`config.mk`:
```
export PLATFORM = ihp-sg13g2
export DESIGN_NAME = ctr_gen
export DESIGN_NICKNAME = d
export VERILOG_FILES = /design/src/rtl/ctr_gen.sv
export SDC_FILE = /design/constraint.sdc
export NUM_CORES = 1
export LEC_CHECK = 0
export ABC_AREA = 1
export BUFFER_PORTS_ARGS = -buffer_cell sg13g2_buf_2
export CAP_MARGIN = 20
export CORE_ASPECT_RATIO = 1.4
export CORE_MARGIN = 20
export CORE_UTILIZATION = 40
export CTS_CLUSTER_SIZE = 4
export DETAILED_ROUTE_END_ITERATION = 6
export PLACE_DENSITY = 0.68
export SYNTH_ARGS = -nofsm -noshare
export SYNTH_HDL_FRONTEND = slang
export SYNTH_SLANG_ARGS = --single-unit
```
`constraint.sdc`:
```
create_clock -name clk -period 1.4 [get_ports clk]
set_clock_uncertainty 0.2 [all_clocks]
set_input_delay 0.14 -clock clk [delete_from_list [all_inputs] [get_ports clk]]
set_output_delay 0.14 -clock clk [all_outputs]
set_load 0.03 [all_outputs]
```
`src/rtl/ctr_gen.sv`:
```
// rtl/ctr_gen.sv - multicycle accumulator controller with NCOP coprocessor channels
// Optional coprocessor-wait watchdog: CTR_GEN_TIMEOUT_EN (limit TMO cycles).
module ctr_gen #(
    parameter int OPW  = 8,
    parameter int NCOP = 2,
    parameter int TMO  = 64
) (
    input  logic                                  clk,
    input  logic                                  rst,
    input  logic                                  zflag,
    input  logic [OPW-1:0]                        opcode,
    input  logic [NCOP-1:0]                       cop_done,
    output logic                                  muxPC,
    output logic                                  muxMAR,
    output logic [1:0]                            muxACC,
    output logic                                  loadMAR,
    output logic                                  loadPC,
    output logic                                  loadACC,
    output logic                                  loadMDR,
    output logic                                  loadIR,
    output logic                                  MemRW,
    output logic [1:0]                            opALU,
    output logic                                  cop_reset,
    output logic [NCOP-1:0]                       cop_load,
    output logic [((NCOP > 1) ? $clog2(NCOP) : 1)-1:0] cop_sel,
    output logic                                  illegal,
    output logic                                  cop_timeout
);

    localparam int CSW = (NCOP > 1) ? $clog2(NCOP) : 1;

    localparam logic [OPW-1:0] OP_ADD   = OPW'(1);
    localparam logic [OPW-1:0] OP_OR    = OPW'(2);
    localparam logic [OPW-1:0] OP_JUMP  = OPW'(3);
    localparam logic [OPW-1:0] OP_JUMPZ = OPW'(4);
    localparam logic [OPW-1:0] OP_LOAD  = OPW'(5);
    localparam logic [OPW-1:0] OP_STORE = OPW'(6);
    localparam logic [OPW-1:0] OP_MUL   = OPW'(9);
    localparam logic [OPW-1:0] OP_NEG   = OPW'(10);
    localparam logic [OPW-1:0] OP_COP0  = OPW'(16);
    localparam logic [OPW-1:0] OP_COPN  = OPW'(16 + NCOP);

    typedef enum logic [4:0] {
        FETCH1, FETCH2, FETCH3, DECODE,
        ADD1, ADD2, OR1, OR2, LOAD1, LOAD2,
        STORE1, JUMP, NEG1, NEG2,
        COP_RD, COP_CLR, COP_LD1, COP_LD2, COP_WAIT, COP_WB
    } state_t;

    state_t         state;
    state_t         state_n;
    logic           is_cop;
    logic           unmapped;
    logic [CSW-1:0] cop_idx;
    logic           wd_expire;

    // Channel k lives at 16+k, so the low bits of the opcode are the index.
    always_comb begin
        is_cop  = (opcode == OP_MUL) || ((opcode >= OP_COP0) && (opcode < OP_COPN));
        cop_idx = (opcode == OP_MUL) ? '0 : opcode[CSW-1:0];
        unmapped = 1'b0;
        case (opcode)
            OP_ADD, OP_OR, OP_JUMP, OP_JUMPZ, OP_LOAD, OP_STORE, OP_NEG: unmapped = 1'b0;
            default: unmapped = !is_cop;
        endcase
    end

`ifdef CTR_GEN_TIMEOUT_EN
    localparam int CW = $clog2(TMO + 1);
    logic [CW-1:0] wd_cnt;

    // Count holds the number of completed wait cycles; expiry ends the TMO-th one.
    assign wd_expire = (wd_cnt == CW'(TMO - 1));

    always_ff @(posedge clk) begin
        if (rst) begin
            wd_cnt      <= '0;
            cop_timeout <= 1'b0;
        end else begin
            wd_cnt <= (state == COP_WAIT) ? wd_cnt + 1'b1 : '0;
            if ((state == COP_WAIT) && !cop_done[cop_sel] && wd_expire)
                cop_timeout <= 1'b1;
        end
    end
`else
    assign wd_expire   = 1'b0;
    // Watchdog not built; a negative limit is meaningless, so this is constant 0.
    assign cop_timeout = (TMO < 0);
`endif

    always_comb begin
        state_n = state;
        case (state)
            FETCH1:   state_n = FETCH2;
            FETCH2:   state_n = FETCH3;
            FETCH3:   state_n = DECODE;
            DECODE: begin
                case (opcode)
                    OP_ADD:   state_n = ADD1;
                    OP_OR:    state_n = OR1;
                    OP_JUMP:  state_n = JUMP;
                    OP_JUMPZ: state_n = zflag ? JUMP : FETCH1;
                    OP_LOAD:  state_n = LOAD1;
                    OP_STORE: state_n = STORE1;
                    OP_NEG:   state_n = NEG1;
                    default:  state_n = is_cop ? COP_RD : FETCH1;
                endcase
            end
            ADD1:     state_n = ADD2;
            OR1:      state_n = OR2;
            LOAD1:    state_n = LOAD2;
            NEG1:     state_n = NEG2;
            COP_RD:   state_n = COP_CLR;
            COP_CLR:  state_n = COP_LD1;
            COP_LD1:  state_n = COP_LD2;
            COP_LD2:  state_n = COP_WAIT;
            COP_WAIT: begin
                if (cop_done[cop_sel])
                    state_n = COP_WB;
                else if (wd_expire)
                    state_n = FETCH1;
            end
            default:  state_n = FETCH1;
        endcase
    end

    // Moore outputs are decoded from the next state so they line up with it.
    always_ff @(posedge clk) begin
        if (rst) begin
            state     <= FETCH1;
            cop_sel   <= '0;
            illegal   <= 1'b0;
            muxPC     <= 1'b0;
            muxMAR    <= 1'b0;
            muxACC    <= 2'b00;
            loadMAR   <= 1'b1;
            loadPC    <= 1'b1;
            loadACC   <= 1'b0;
            loadMDR   <= 1'b0;
            loadIR    <= 1'b0;
            MemRW     <= 1'b0;
            opALU     <= 2'b00;
            cop_reset <= 1'b0;
            cop_load  <= '0;
        end else begin
            state   <= state_n;
            illegal <= (state == DECODE) && unmapped;
            if ((state == DECODE) && is_cop)
                cop_sel <= cop_idx;

            muxPC     <= 1'b0;
            muxMAR    <= 1'b0;
            muxACC    <= 2'b00;
            loadMAR   <= 1'b0;
            loadPC    <= 1'b0;
            loadACC   <= 1'b0;
            loadMDR   <= 1'b0;
            loadIR    <= 1'b0;
            MemRW     <= 1'b0;
            opALU     <= 2'b00;
            cop_reset <= 1'b0;
            cop_load  <= '0;
            case (state_n)
                FETCH1:  begin loadMAR <= 1'b1; loadPC <= 1'b1; end
                FETCH2:  loadMDR <= 1'b1;
                FETCH3:  loadIR <= 1'b1;
                DECODE:  begin muxMAR <= 1'b1; loadMAR <= 1'b1; end
                ADD1, OR1, LOAD1: loadMDR <= 1'b1;
                ADD2:    begin loadACC <= 1'b1; opALU <= 2'b01; end
                OR2:     loadACC <= 1'b1;
                LOAD2:   begin loadACC <= 1'b1; muxACC <= 2'b01; end
                STORE1:  MemRW <= 1'b1;
                JUMP:    begin muxPC <= 1'b1; loadPC <= 1'b1; end
                NEG1:    begin loadMDR <= 1'b1; opALU <= 2'b11; end
                NEG2:    begin loadACC <= 1'b1; opALU <= 2'b11; end
                COP_RD:  begin loadMDR <= 1'b1; cop_reset <= 1'b1; end
                COP_CLR: cop_reset <= 1'b1;
                COP_LD1, COP_LD2: cop_load[cop_sel] <= 1'b1;
                COP_WB:  begin loadACC <= 1'b1; muxACC <= 2'b10; end
                default: ;
            endcase
        end
    end

endmodule

```
* Word level (Yosys, flattened, before mapping) *
Cells that the tools add are included.

storage, ports and cells
  register bits after elaboration = 22
  input bits = 13
  output and inout port bits = 18
  word-level logic and storage cells = 97

cells by class
  $lt $le $gt $ge = 4
  equal/unequal tests = 38
  multiplexer cells = 22
  bitwise operators = 1
  reduce and logical (&&, ||, !) cells = 17

operator list
  kind                                                                    count
  5-bit case mux with 13 select lines                                     1
  5-bit by 4-bit equality test with 1-bit output (second input constant)  12
  5-bit by 3-bit equality test with 1-bit output (second input constant)  6
  5-bit equality test (second input constant)                             6
  4-bit case mux with 7 select lines                                      1
  8-bit by 3-bit equality test with 1-bit output (second input constant)  3
  5-bit by 2-bit equality test with 1-bit output (second input constant)  4
  8-bit by 2-bit equality test with 1-bit output (second input constant)  2
  8-bit by 4-bit equality test with 1-bit output (second input constant)  2
  1-bit 2-to-1 mux                                                        14
  2-bit OR reduction                                                      6
  5-bit by 1-bit equality test with 1-bit output (second input constant)  2
  5-bit logical NOT                                                       2
  8-bit by 1-bit equality test with 1-bit output (second input constant)  1
  8-bit by 5-bit >= comparator with 1-bit output (second input constant)  1
  8-bit by 5-bit < comparator with 1-bit output (second input constant)   1
  4-bit 2-to-1 mux                                                        2
  2-bit case mux with 2 select lines                                      2
  7-bit OR reduction                                                      1
  6-bit OR reduction                                                      1
  5-bit 2-to-1 mux                                                        1
  5-bit OR reduction                                                      1
  1-bit logical AND                                                       4
  1-bit by 2-bit < comparator with 1-bit output (second input constant)   1
  other kinds (5)                                                         5

* Logic depth before layout (Yosys ltp) *
Gate-level depths: netlist of the first run.

  word-level depth = 10
  gate-level depth with buffers = 14
  depth with buffers taken out = 14

* Worst setup path before layout of the first run *
OpenSTA, ideal clock, no wires.

  kind = register to register
  from = register state[4]
  to = register cop_sel
  setup time = 0.119 ns
  data arrival time = 1.010 ns
  data required time = 1.081 ns
  path slack = 0.071 ns
  cell stages (with the launch flop) = 11
  buffers on the path = 0
  clock period less this slack = 1.329 ns
  path through = dfrbpq_1 -> inv_1 -> nand4_1 -> inv_1 -> nand2_2 -> nand2b_2 -> nor2_2 -> nor2_2 -> nand2_1 -> nand2_1 -> nor2b_2

on the way
  cells in the longest elaborated chain, start to end = 2

ends and longest elaborated chain
  element                                         line  RTL
  start, declared                                 50    state_t state;
  start signal, assigned                          146   state <= state_n;
  5-bit by 2-bit equality test with 1-bit output  148   if ((state == DECODE) && is_cop)
  1-bit logical AND                               148
  end signal, assigned                            149   cop_sel <= cop_idx;
  end, declared                                   25    output logic [((NCOP > 1) ? $clog2(NCOP) : 1)-1:0] cop_sel,

Every way passes these cells.
A chain may end at the register's enable or synchronous reset.

* Final worst setup path of the first run *
  from = register state[0]
  to = register opALU[1]

on the way
  cells in the longest elaborated chain, start to end = 5

ends and longest elaborated chain
  element                                         line  RTL
  5-bit equality test (tied with other cells)     93    case (state)
  5-bit case mux with 13 select lines (*)         93
  5-bit by 4-bit equality test with 1-bit output  163   case (state_n)
  2-bit OR reduction (no source line)             n/a
  2-bit case mux with 2 select lines (*)          163
  end signal, assigned                            160   opALU <= 2'b00;
  end signal, assigned                            169   ADD2: begin loadACC <= 1'b1; opALU <= 2'b01; end
  end signal, assigned                            174   NEG1: begin loadMDR <= 1'b1; opALU <= 2'b11; end
  end, declared                                   22    output logic [1:0] opALU,

Mark *: on every way between the ends. The rest lies on a longest branch, timed or not.

==> results of run 1 <==
-- routing by layer --
layer / share of wire, % / global-route usage, %
Metal5: 0 / 0
Metal4: 5.3 / 0.106
Metal3: 32 / 5.15
Metal2: 63 / 14.1
-- where the power goes --
group / internal [W] / switching (W)
Clock: 0.000136 / 0.000127
Combinational: 0.0000877 / 0.000129
Sequential: 0.000886 / 0.00000925
Total: 0.00111 / 0.000265
-- worst max-delay path by stage --
stage / cells past startpoint / end / slack (ns) / start
4_1_cts: 10 / opALU[1] / 0.002 / state[0]
2_1_floorplan: 10 / cop_sel / 0.07 / state[4]
3_5_place_dp: 11 / opALU[1] / -0.08 / opcode[5]
5_1_grt: 10 / opALU[1] / -0.11 / state[0]
3_3_place_gp: 12 / opALU[1] / -0.09 / opcode[5]
6_report: 9 / opALU[1] / -0.03 / state[0]
-- tightest hold or removal path, cell delays in order --
cell,delay (ns)
buf_2,0.07
nand2_1,0.04
nand3_1,0.08
nand2_1,0.05
nor2b_2,0.03
-- cell usage in the layout (no fill, tap or decap), drive strengths merged, types with 6 or more instances in the layout --
| cell type | count |
|---|---|
| nand2 | 30 |
| dfrbpq | 22 |
| a21oi | 8 |
| tiehi | 22 |
| nor2b | 6 |
| nand3 | 11 |
| inv | 32 |
| buf | 77 |
| nor3 | 8 |
| nor2 | 33 |
-- registers in the layout, indices dropped and copies added, names as in the netlist --
name	count
MemRW	1
cop_load	2
cop_reset	1
cop_sel	1
illegal	1
loadACC	1
loadIR	1
loadMAR	1
loadMDR	1
loadPC	1
muxACC	2
muxMAR	1
muxPC	1
opALU	2
state	5
-- final cells by class --
type,count,share of cell area [%]
Multi-Input combinational cell,114,33.8
Inverter,30,5.45
Clock buffer,5,2.27
Sequential cell,22,34.0
Timing Repair Buffer,73,19.0
Tie cell,23,5.22
Clock inverter,2,0.341
-- kinds of logic after synthesis --
| logic type | share of synthesized area, % |
|---|---|
| AO/OA/AOI/OAI | 6.53 |
| buffers and inverters | 7.87 |
| flip-flops | 46.7 |
| other | 0.629 |
| AND/OR/NAND/NOR | 38.2 |
-- metrics by stage --
| stage | hold slack (ns) | power, W | TNS (ns) | util (%) |
|---|---|---|---|---|
| final | 0.0435 | 0.00137 | -0.0396 | 57.6 |
| after global routing | 0.0446 | 0.00142 | -0.536 | 57.6 |
| after CTS | 0.0338 | 0.00136 | 0 | 55.2 |
| after detailed placement | 0.0867 | 0.00109 | -0.341 | 53.3 |
| after global placement | 0.0880 | 0.00109 | -0.372 | 53.3 |
| after floorplan | -0.00186 | 0.00101 | 0 | - |
-- timing repair --
item | 4_1_cts | 5_1_grt
pin swaps | 1 | 11
hold endpoints to repair | 6 | 0
gates resized for setup | 2 | 20
hold buffers | 1 | 0
gates cloned | 0 | 0
setup buffers | 0 | 10
setup endpoints to repair | 6 | 8
==> flow_summary.toml, run 1 <==
[outcome]
status = "finished with violations"
violations = "negative setup slack"

[global_route]
grt_pass1_wl_mm = 6.56
grt_max_degree = 9
antenna_found_initial = 0
grt_pass1_vias = 1086
grt_use_total_pct = 4.55
gr-total-overflow = 0

[routing]
drc = 0
first_pass_iters = 4
wl_per_cell_um = 16.7
wl_metal2_mm = 2.82
ant_nets = 0
drtIter0Drc = 54
viasPerCell = 4.69
routed_wl_mm = 4.48
wl_metal4_um = 236
via_count = 1261
wl_metal3_mm = 1.42

[yosys]
syn_inst = 170
syn-mean-instance-area_um2 = 13.6
synthesis.area_mm2 = 0.00231
ys_seq_area_share_pct = 46.7
ys_seq_elements = 22
synth_most_common_cell = "inv_1"
yosysTopAreaCell = "dfrbpq_1"
synth_top_area_share_pct = 46.7
synth_flop_cell = "dfrbpq_1"
yosysUniqueCellTypes = 28
synth_common_cells = "inv_1 (28), nand2_1 (26), nor2_1 (26)"
ys_warn_count = 1
synth_area_leaders = "dfrbpq_1 (47%), nand2_1 (8.2%), nor2_1 (8.2%)"

[min_path]
hp-start = "opcode[0]"
hold_class = "input pin to flip-flop"
hold-path-cell-count = 5
hold_end = "cop_sel"

[finish]
drive_gt1_share_pct = 29.0
regArea_mm2 = 0.00109
area_delta_synth_final_pct = 38.6
diodes = 0
fillers = 339
final_nets = 282
multi_input_area_mm2 = 0.00108
stdcell_count = 269
final_area_mm2 = 0.00320

[place]
gp_congestion = 0.489
post-place-cells = 251
io_buffers = 29
placed_cell_area_mm2 = 0.00296
dpl.hpwl_mm = 3.67
dp_slack_ns = -0.0813

[clock_tree]
cts_tree = "done"
clock_latency_ns = 0.19
cts.sinks = 22
cts_root_buffer = "buf_4"
clk_pin_slew_ns = 0.04
clk_path_buf_depth = 2
cts_made_buffers = 5
cts-htree-levels = 2

[setup_path]
worstSetupEndpointType = "flip-flop"
crit_family = "simple AND/OR/NAND/NOR gates"
max_stage_delay_ns = 0.22
crit_chain = "nor2_2 -> nand4_1 -> o21ai_1 -> nand2b_2 -> nor2_2 -> nor2_2 -> nand2_2 -> nand2_1 -> nor2b_2"
slowest_stage = "nand4_1"
arrival_ns = 1.30
crit_required_ns = 1.27
worstPathMaxFanout = 3
critPathKind = "flip-flop to flip-flop"
timing.rr.end = "opALU[1]"
cp_common_cell = "nor2_2"
reg2reg_from = "state[0]"
r2r_setup_slack_ns = -0.03
cp-start-kind = "flip-flop"
reg2reg_depth = 9
crit_buf_inv = 0

[power]
powerDensity_mw_per_mm2 = 430
cellLeakagePower_nw = 158
peakVddDrop_v = 0.00533

[floorplanning]
initial_core_util_pct = 41.5
core_mm2 = 0.00555
ioPinCount = 31
die_area_mm2 = 0.0135
rows = 23
die_w_um = 104
die_height_um = 130
nWellTaps = 0

[sta]
fin_crit_ns = 1.43
period_share_pct = 102
timing.final.ws_setup_ns = -0.0275
relSlewSlack_pct = 91.0
setup_viol = 2
drv_fanout = 0
fmax_ghz = 0.701
maxSlewViolCount = 0
hold_viol_final = 0
grt_setup_unrepaired = "yes"
worstMarginPinSlew_ns = 0.225

[flow_run]
drv_cap = 0
No activity file was read; power rests on OpenSTA's default activity.
==> run 2, diff against run 1 <==
REMOVE_ABC_BUFFERS = 1   (was not set)
==> run 2 against run 1 <==
Net effect: the run now ends clean; worst setup slack better by 0.049 ns; combinational power is 7% lower; sequential power about the same; maximum frequency is 3.6% higher; non-clock buffer count grew 1; count of clock-buffer cells in the layout unchanged; register-to-register slack improved by 0.05 ns; clock power about the same; worst hold slack improved by 0.061 ns; design area is 0.68% lower; wire length is 0.38% higher; critical path depth stayed put; critical endpoint unchanged.
==> flow_summary.toml, run 2 (synthesis results as in run 1) <==
[outcome]
status = "finished, final reports clean"

[routing]
wl_per_cell_um = 16.7
first_pass_iters = 4
wl_metal3_mm = 1.59
ant_nets = 0
wl_metal4_um = 310
drtIter0Drc = 55
top_layer = "Metal4"
wl_metal2_mm = 2.60
viasPerCell = 4.76
drc = 0
routed_wl_mm = 4.50
via_count = 1285

[power]
p_int_w = 0.00110
peakVddDrop_v = 0.00245
fin_total_pwr_w = 0.00136
share_seq_of_total_power_pct = 66.0
cellLeakagePower_nw = 158
p_clk_share_pct = 19.2
powerDensity_mw_per_mm2 = 427
p_sw_share_pct = 18.9
switchingPower_w = 0.000257
pwr-share-comb_pct = 14.8

[clock_tree]
cts_tree = "done"
cts_made_buffers = 5
clk_pin_slew_ns = 0.04
cts_root_buffer = "buf_4"
clock_latency_ns = 0.19
cts-htree-levels = 2
clk_path_buf_depth = 2
cts.sinks = 22

[finish]
drive_gt1_share_pct = 25.2
final_util_pct = 57.2
mostFrequentLayoutCell = "buf_1"
mostFrequentLayoutCells = "buf_1 (41), buf_2 (31), inv_1 (28)"
diodes = 0
stdcell_count = 270
max_flop_register = "state"
final_nets = 283
largest_register_ffs = 5
area_delta_synth_final_pct = 37.7

[min_path]
hold_class = "input pin to flip-flop"
hold-path-cell-count = 6
hold_end = "muxACC[1]"
hp-start = "cop_done[1]"

[setup_path]
crit_required_ns = 1.27
worstPathMaxFanout = 5
crit_chain = "nor2_2 -> nand4_1 -> o21ai_1 -> nand2b_2 -> nor2_2 -> nor2_2 -> nand2_2 -> nand2_1 -> nor2b_2"
crit_buf_inv = 0
max_stage_delay_ns = 0.22
timing.rr.end = "opALU[1]"
arrival_ns = 1.25
slowest_stage = "nand4_1"
worstSetupEndpointType = "flip-flop"
cp_common_cell = "nor2_2"
reg2reg_from = "state[1]"
r2r_setup_slack_ns = 0.02
crit_family = "simple AND/OR/NAND/NOR gates"
reg2reg_depth = 9
cp-start-kind = "flip-flop"
critPathKind = "flip-flop to flip-flop"

[sta]
maxSlewViolCount = 0
hold_viol_final = 0
fin_crit_ns = 1.38
relSlewSlack_pct = 91.9
fmax_ghz = 0.726
drv_fanout = 0
timing.setup.tns_ns = 0
grt_setup_unrepaired = "yes"
period_share_pct = 98.4
setup_viol = 0
worstMarginPinSlew_ns = 0.203

[global_route]
antenna_found_initial = 0
gr-total-overflow = 0
grt_max_degree = 9
grt_use_total_pct = 4.56
grt_pass1_vias = 1131
grt_pass1_wl_mm = 6.58

[floorplanning]
die_area_mm2 = 0.0135
initial_core_util_pct = 41.5
nWellTaps = 0
ioPinCount = 31
core_mm2 = 0.00555
die_height_um = 130
rows = 23
die_w_um = 104

[place]
post-place-cells = 257
io_buffers = 29
gp_congestion = 0.486
dpl.hpwl_mm = 3.73

[flow_run]
drv_cap = 0
==> run 2: changes by cell type in the layout (fill, tap and decap cells not counted), moves of 2 or more <==
| cell | change |
|---|---|
| nor2_2 | -2 |
| buf_1 | +3 |
| nor2_1 | +2 |
| nand2_1 | +5 |
| buf_2 | -2 |
| nand2_2 | -5 |
==> run 2: area by class of cell <==
cell class	count	area, µm²
tie	23	167
sequential	22	1090
clock inverter	2	10.9
clock buffer	5	72.6
multi-input combinational	114	1060
inverter	30	171
fill	340	2380
timing repair buffer	74	610
==> run 2: worst reg2reg max path: stages (launching register included) <==
cell      delay [ns]
dfrbpq_2        0.21
nor2_2          0.08
nand4_1         0.22
o21ai_1         0.09
nand2b_2        0.11
nor2_2          0.04
nor2_2          0.08
nand2_2         0.08
nand2_1         0.05
nor2b_2         0.09
==> run 2: how the worst max path moves through the flow <==
stage / start / endpoint / slack [ns] / depth (start not counted)
after global placement: state[0] / opALU[1] / -0.06 / 10
after global routing: state[2] / opALU[1] / -0.06 / 10
after detailed placement: opcode[5] / opALU[1] / -0.07 / 13
after CTS: state[0] / opALU[1] / 0.005 / 10
final: state[1] / opALU[1] / 0.02 / 9
after floorplan: state[4] / cop_sel / 0.07 / 10
==> run 2: timing repair <==
action                                  4_1_cts  5_1_grt
endpoints found under the setup margin        4        7
setup buffers                                 1        4
pin swaps                                     2        6
hold buffers                                  1        0
hold endpoints to repair                      6        0
gates resized for setup                       4        9
==> run 2: power by group through the flow <==
stage	Sequential [W]	Combinational, W	Clock, W
CTS	0.000893	0.000196	0.000272
floorplan	0.000921	0.0000899	0
detailed placement	0.000903	0.000187	0
global route	0.000896	0.000220	0.000292
global placement	0.000902	0.000186	0
finish	0.000896	0.000201	0.000261
==> run 2: through the flow <==
step | hold slack (ns) | setup slack (ns) | instance area (µm²)
after detailed placement | 0.147 | -0.0701 | 2990
after CTS | 0.0820 | 0.00524 | 3110
after global placement | 0.144 | -0.0628 | 2990
final | 0.104 | 0.0220 | 3180
after floorplan | -0.00728 | 0.0710 | 2440
after global routing | 0.111 | -0.0632 | 3180
==> run 2: per-layer routing <==
metal	vias up	GRT usage, %
Metal4	0	0
Metal1	727	-
Metal3	45	5.28
Metal2	513	14.0
Metal5	-	0
==> run 3, diff against run 2 <==
ABC_AREA = not set   (was 1)
PLACE_DENSITY = 0.67   (was 0.68)
SETUP_SLACK_MARGIN = 0.02   (was not set)
==> run 3 against run 2 <==
Net effect: critical path depth decreased by 3; register-to-register slack better by 0.02 ns; global-route usage rose by 0.49 points; non-clock buffer count fell by 9; synthesized cell count decreased by 8.8%; wire length increased by 7.1%; count of clock-buffer cells in the layout did not move; largest power group unchanged; clock power is 3% higher; total power shrank 6.0%; via count down 1.6%; sequential power fell by 3.0%; worst setup slack gained 0.024 ns.
==> flow_summary.toml, run 3 <==
[setup_path]
crit_required_ns = 1.27
reg2reg_from = "cop_sel"
worstPathMaxFanout = 2
cp-start-kind = "flip-flop"
reg2reg_depth = 6
worstSetupEndpointType = "flip-flop"
arrival_ns = 1.22
timing.rr.end = "loadPC"
r2r_setup_slack_ns = 0.05
critPathKind = "flip-flop to flip-flop"

[sta]
period_share_pct = 96.7
worstMarginPinSlew_ns = 0.206
relSlewSlack_pct = 91.8
grt_setup_unrepaired = "yes"
drv_fanout = 0
fin_hold_ws_ns = 0.0761
fmax_ghz = 0.739
maxSlewViolCount = 0
setup_viol = 0
hold_viol_final = 0
timing.setup.tns_ns = 0
fin_crit_ns = 1.35

[clock_tree]
cts_tree = "done"
clk_path_buf_depth = 2
cts_root_buffer = "buf_4"
cts_made_buffers = 5
cts.sinks = 22
clk_pin_slew_ns = 0.05
cts-htree-levels = 2
clock_latency_ns = 0.19

[floorplanning]
rows = 23
core_mm2 = 0.00563
ioPinCount = 31
die_w_um = 105
nWellTaps = 0
die_area_mm2 = 0.0138
die_height_um = 131
initial_core_util_pct = 42.4

[min_path]
hold-path-cell-count = 3
hp-start = "opcode[0]"
hold_class = "input pin to flip-flop"
hold_end = "illegal"

[yosys]
syn_inst = 155
synthesis.area_mm2 = 0.00239
synth_common_cells = "dfrbpq_1 (22), a21oi_1 (12), nand2b_1 (11), nor2b_1 (11)"
syn-mean-instance-area_um2 = 15.4
ys_seq_elements = 22
ys_seq_area_share_pct = 45.1
ys_warn_count = 1
synth_flop_cell = "dfrbpq_1"
synth_top_area_share_pct = 45.1
synth_most_common_cell = "dfrbpq_1"
synth_area_leaders = "dfrbpq_1 (45%), a21oi_1 (4.6%), nand2b_1 (4.2%)"
yosysUniqueCellTypes = 35
yosysTopAreaCell = "dfrbpq_1"

[routing]
first_pass_iters = 4
via_count = 1265
viasPerCell = 5.29
drtIter0Drc = 111
ant_nets = 0
drc = 0
routed_wl_mm = 4.82
wl_per_cell_um = 20.2

[finish]
mostFrequentLayoutCell = "buf_1"
mostFrequentLayoutCells = "buf_1 (32), buf_2 (31), tiehi (22)"
largest_register_ffs = 5
area_delta_synth_final_pct = 29.8
diodes = 0
drive_gt1_share_pct = 22.6
final_nets = 252
max_flop_register = "state"

[power]
peakVddDrop_v = 0.00314
fin_total_pwr_w = 0.00128
powerDensity_mw_per_mm2 = 412
cellLeakagePower_nw = 171

[place]
gp_congestion = 0.528
io_buffers = 29
dpl.hpwl_mm = 4.11

[flow_run]
drv_cap = 0

[global_route]
grt_use_total_pct = 5.05
use_metal2_pct = 14.7
grt_pass1_wl_mm = 7.57
grt_pass1_vias = 1234
antenna_found_initial = 0
use_metal3_pct = 6.16
grt_use_metal4_pct = 0.417
grt_max_degree = 9
gr-total-overflow = 0
busiest_layer = "Metal2"

[outcome]
status = "finished, final reports clean"
## run 3: critical path, cell delays in order, from the launching register on
cell      delay, ns
dfrbpq_2       0.19
mux2_1         0.17
o21ai_1        0.13
nand2_1        0.08
a221oi_1       0.18
nand4_1        0.21
nand2_1        0.07
## run 3: cell families (layout without fill, tap and decap cells)
kind of cell              Yosys count  in the layout  synth area share, %
AOI/OAI and AO/OA                  26             26                 11.5
xor gates and xnor gates            1              1                0.608
buffers and inverters              14             77                 5.02
DFF                                22             22                 45.1
muxes                               3              3                 2.28
other                               2             23                0.608
and+or+nand+nor                    87             87                 34.8
## run 3: repair_timing
item | 4_1_cts | 5_1_grt
endpoints found under the setup margin | 3 | 9
resized for setup | 2 | 6
hold endpoints to repair | 3 | 0
hold buffers | 1 | 0
pin swaps | 2 | 5
setup buffers | 1 | 0
## run 3: worst max path at each step
stage | slack, ns | endpoint | start
global route | -0.04 | opALU[1] | cop_sel
finish | 0.05 | loadPC | cop_sel
global placement | -0.04 | MemRW | opcode[5]
floorplan | -0.02 | cop_sel | cop_sel
CTS | 0.02 | loadPC | state[4]
detailed placement | -0.08 | MemRW | opcode[5]
## run 3: through the flow
stage / setup WS [ns] / utilization [%] / instance area [µm²] / instances
floorplan: -0.0174 / - / 2450 / 167
global placement: -0.0375 / 52.6 / 2960 / 230
detailed placement: -0.0848 / 52.6 / 2960 / 230
CTS: 0.0195 / 54.5 / 3070 / 239
global route: -0.0430 / 55.0 / 3100 / 239
finish: 0.0463 / 55.0 / 3100 / 239
## run 3: layout make-up
class / count / area, µm²
inverter: 5 / 27.2
sequential: 22 / 1090
multi-input combinational: 117 / 1180
clock buffer: 5 / 72.6
tie: 23 / 167
clock inverter: 2 / 10.9
fill: 339 / 2530
timing repair buffer: 65 / 553
## run 3: power breakdown
part,total (W),internal [W],switching [W]
Combinational,0.000138,0.0000600,0.0000779
Clock,0.000269,0.000136,0.000133
Sequential,0.000869,0.000864,0.00000506
## run 3: metal layers
metal,vias up,wire [µm]
Metal1,698,-
Metal2,510,2880
Metal3,57,1600
Metal4,0,343
Metal5,-,0
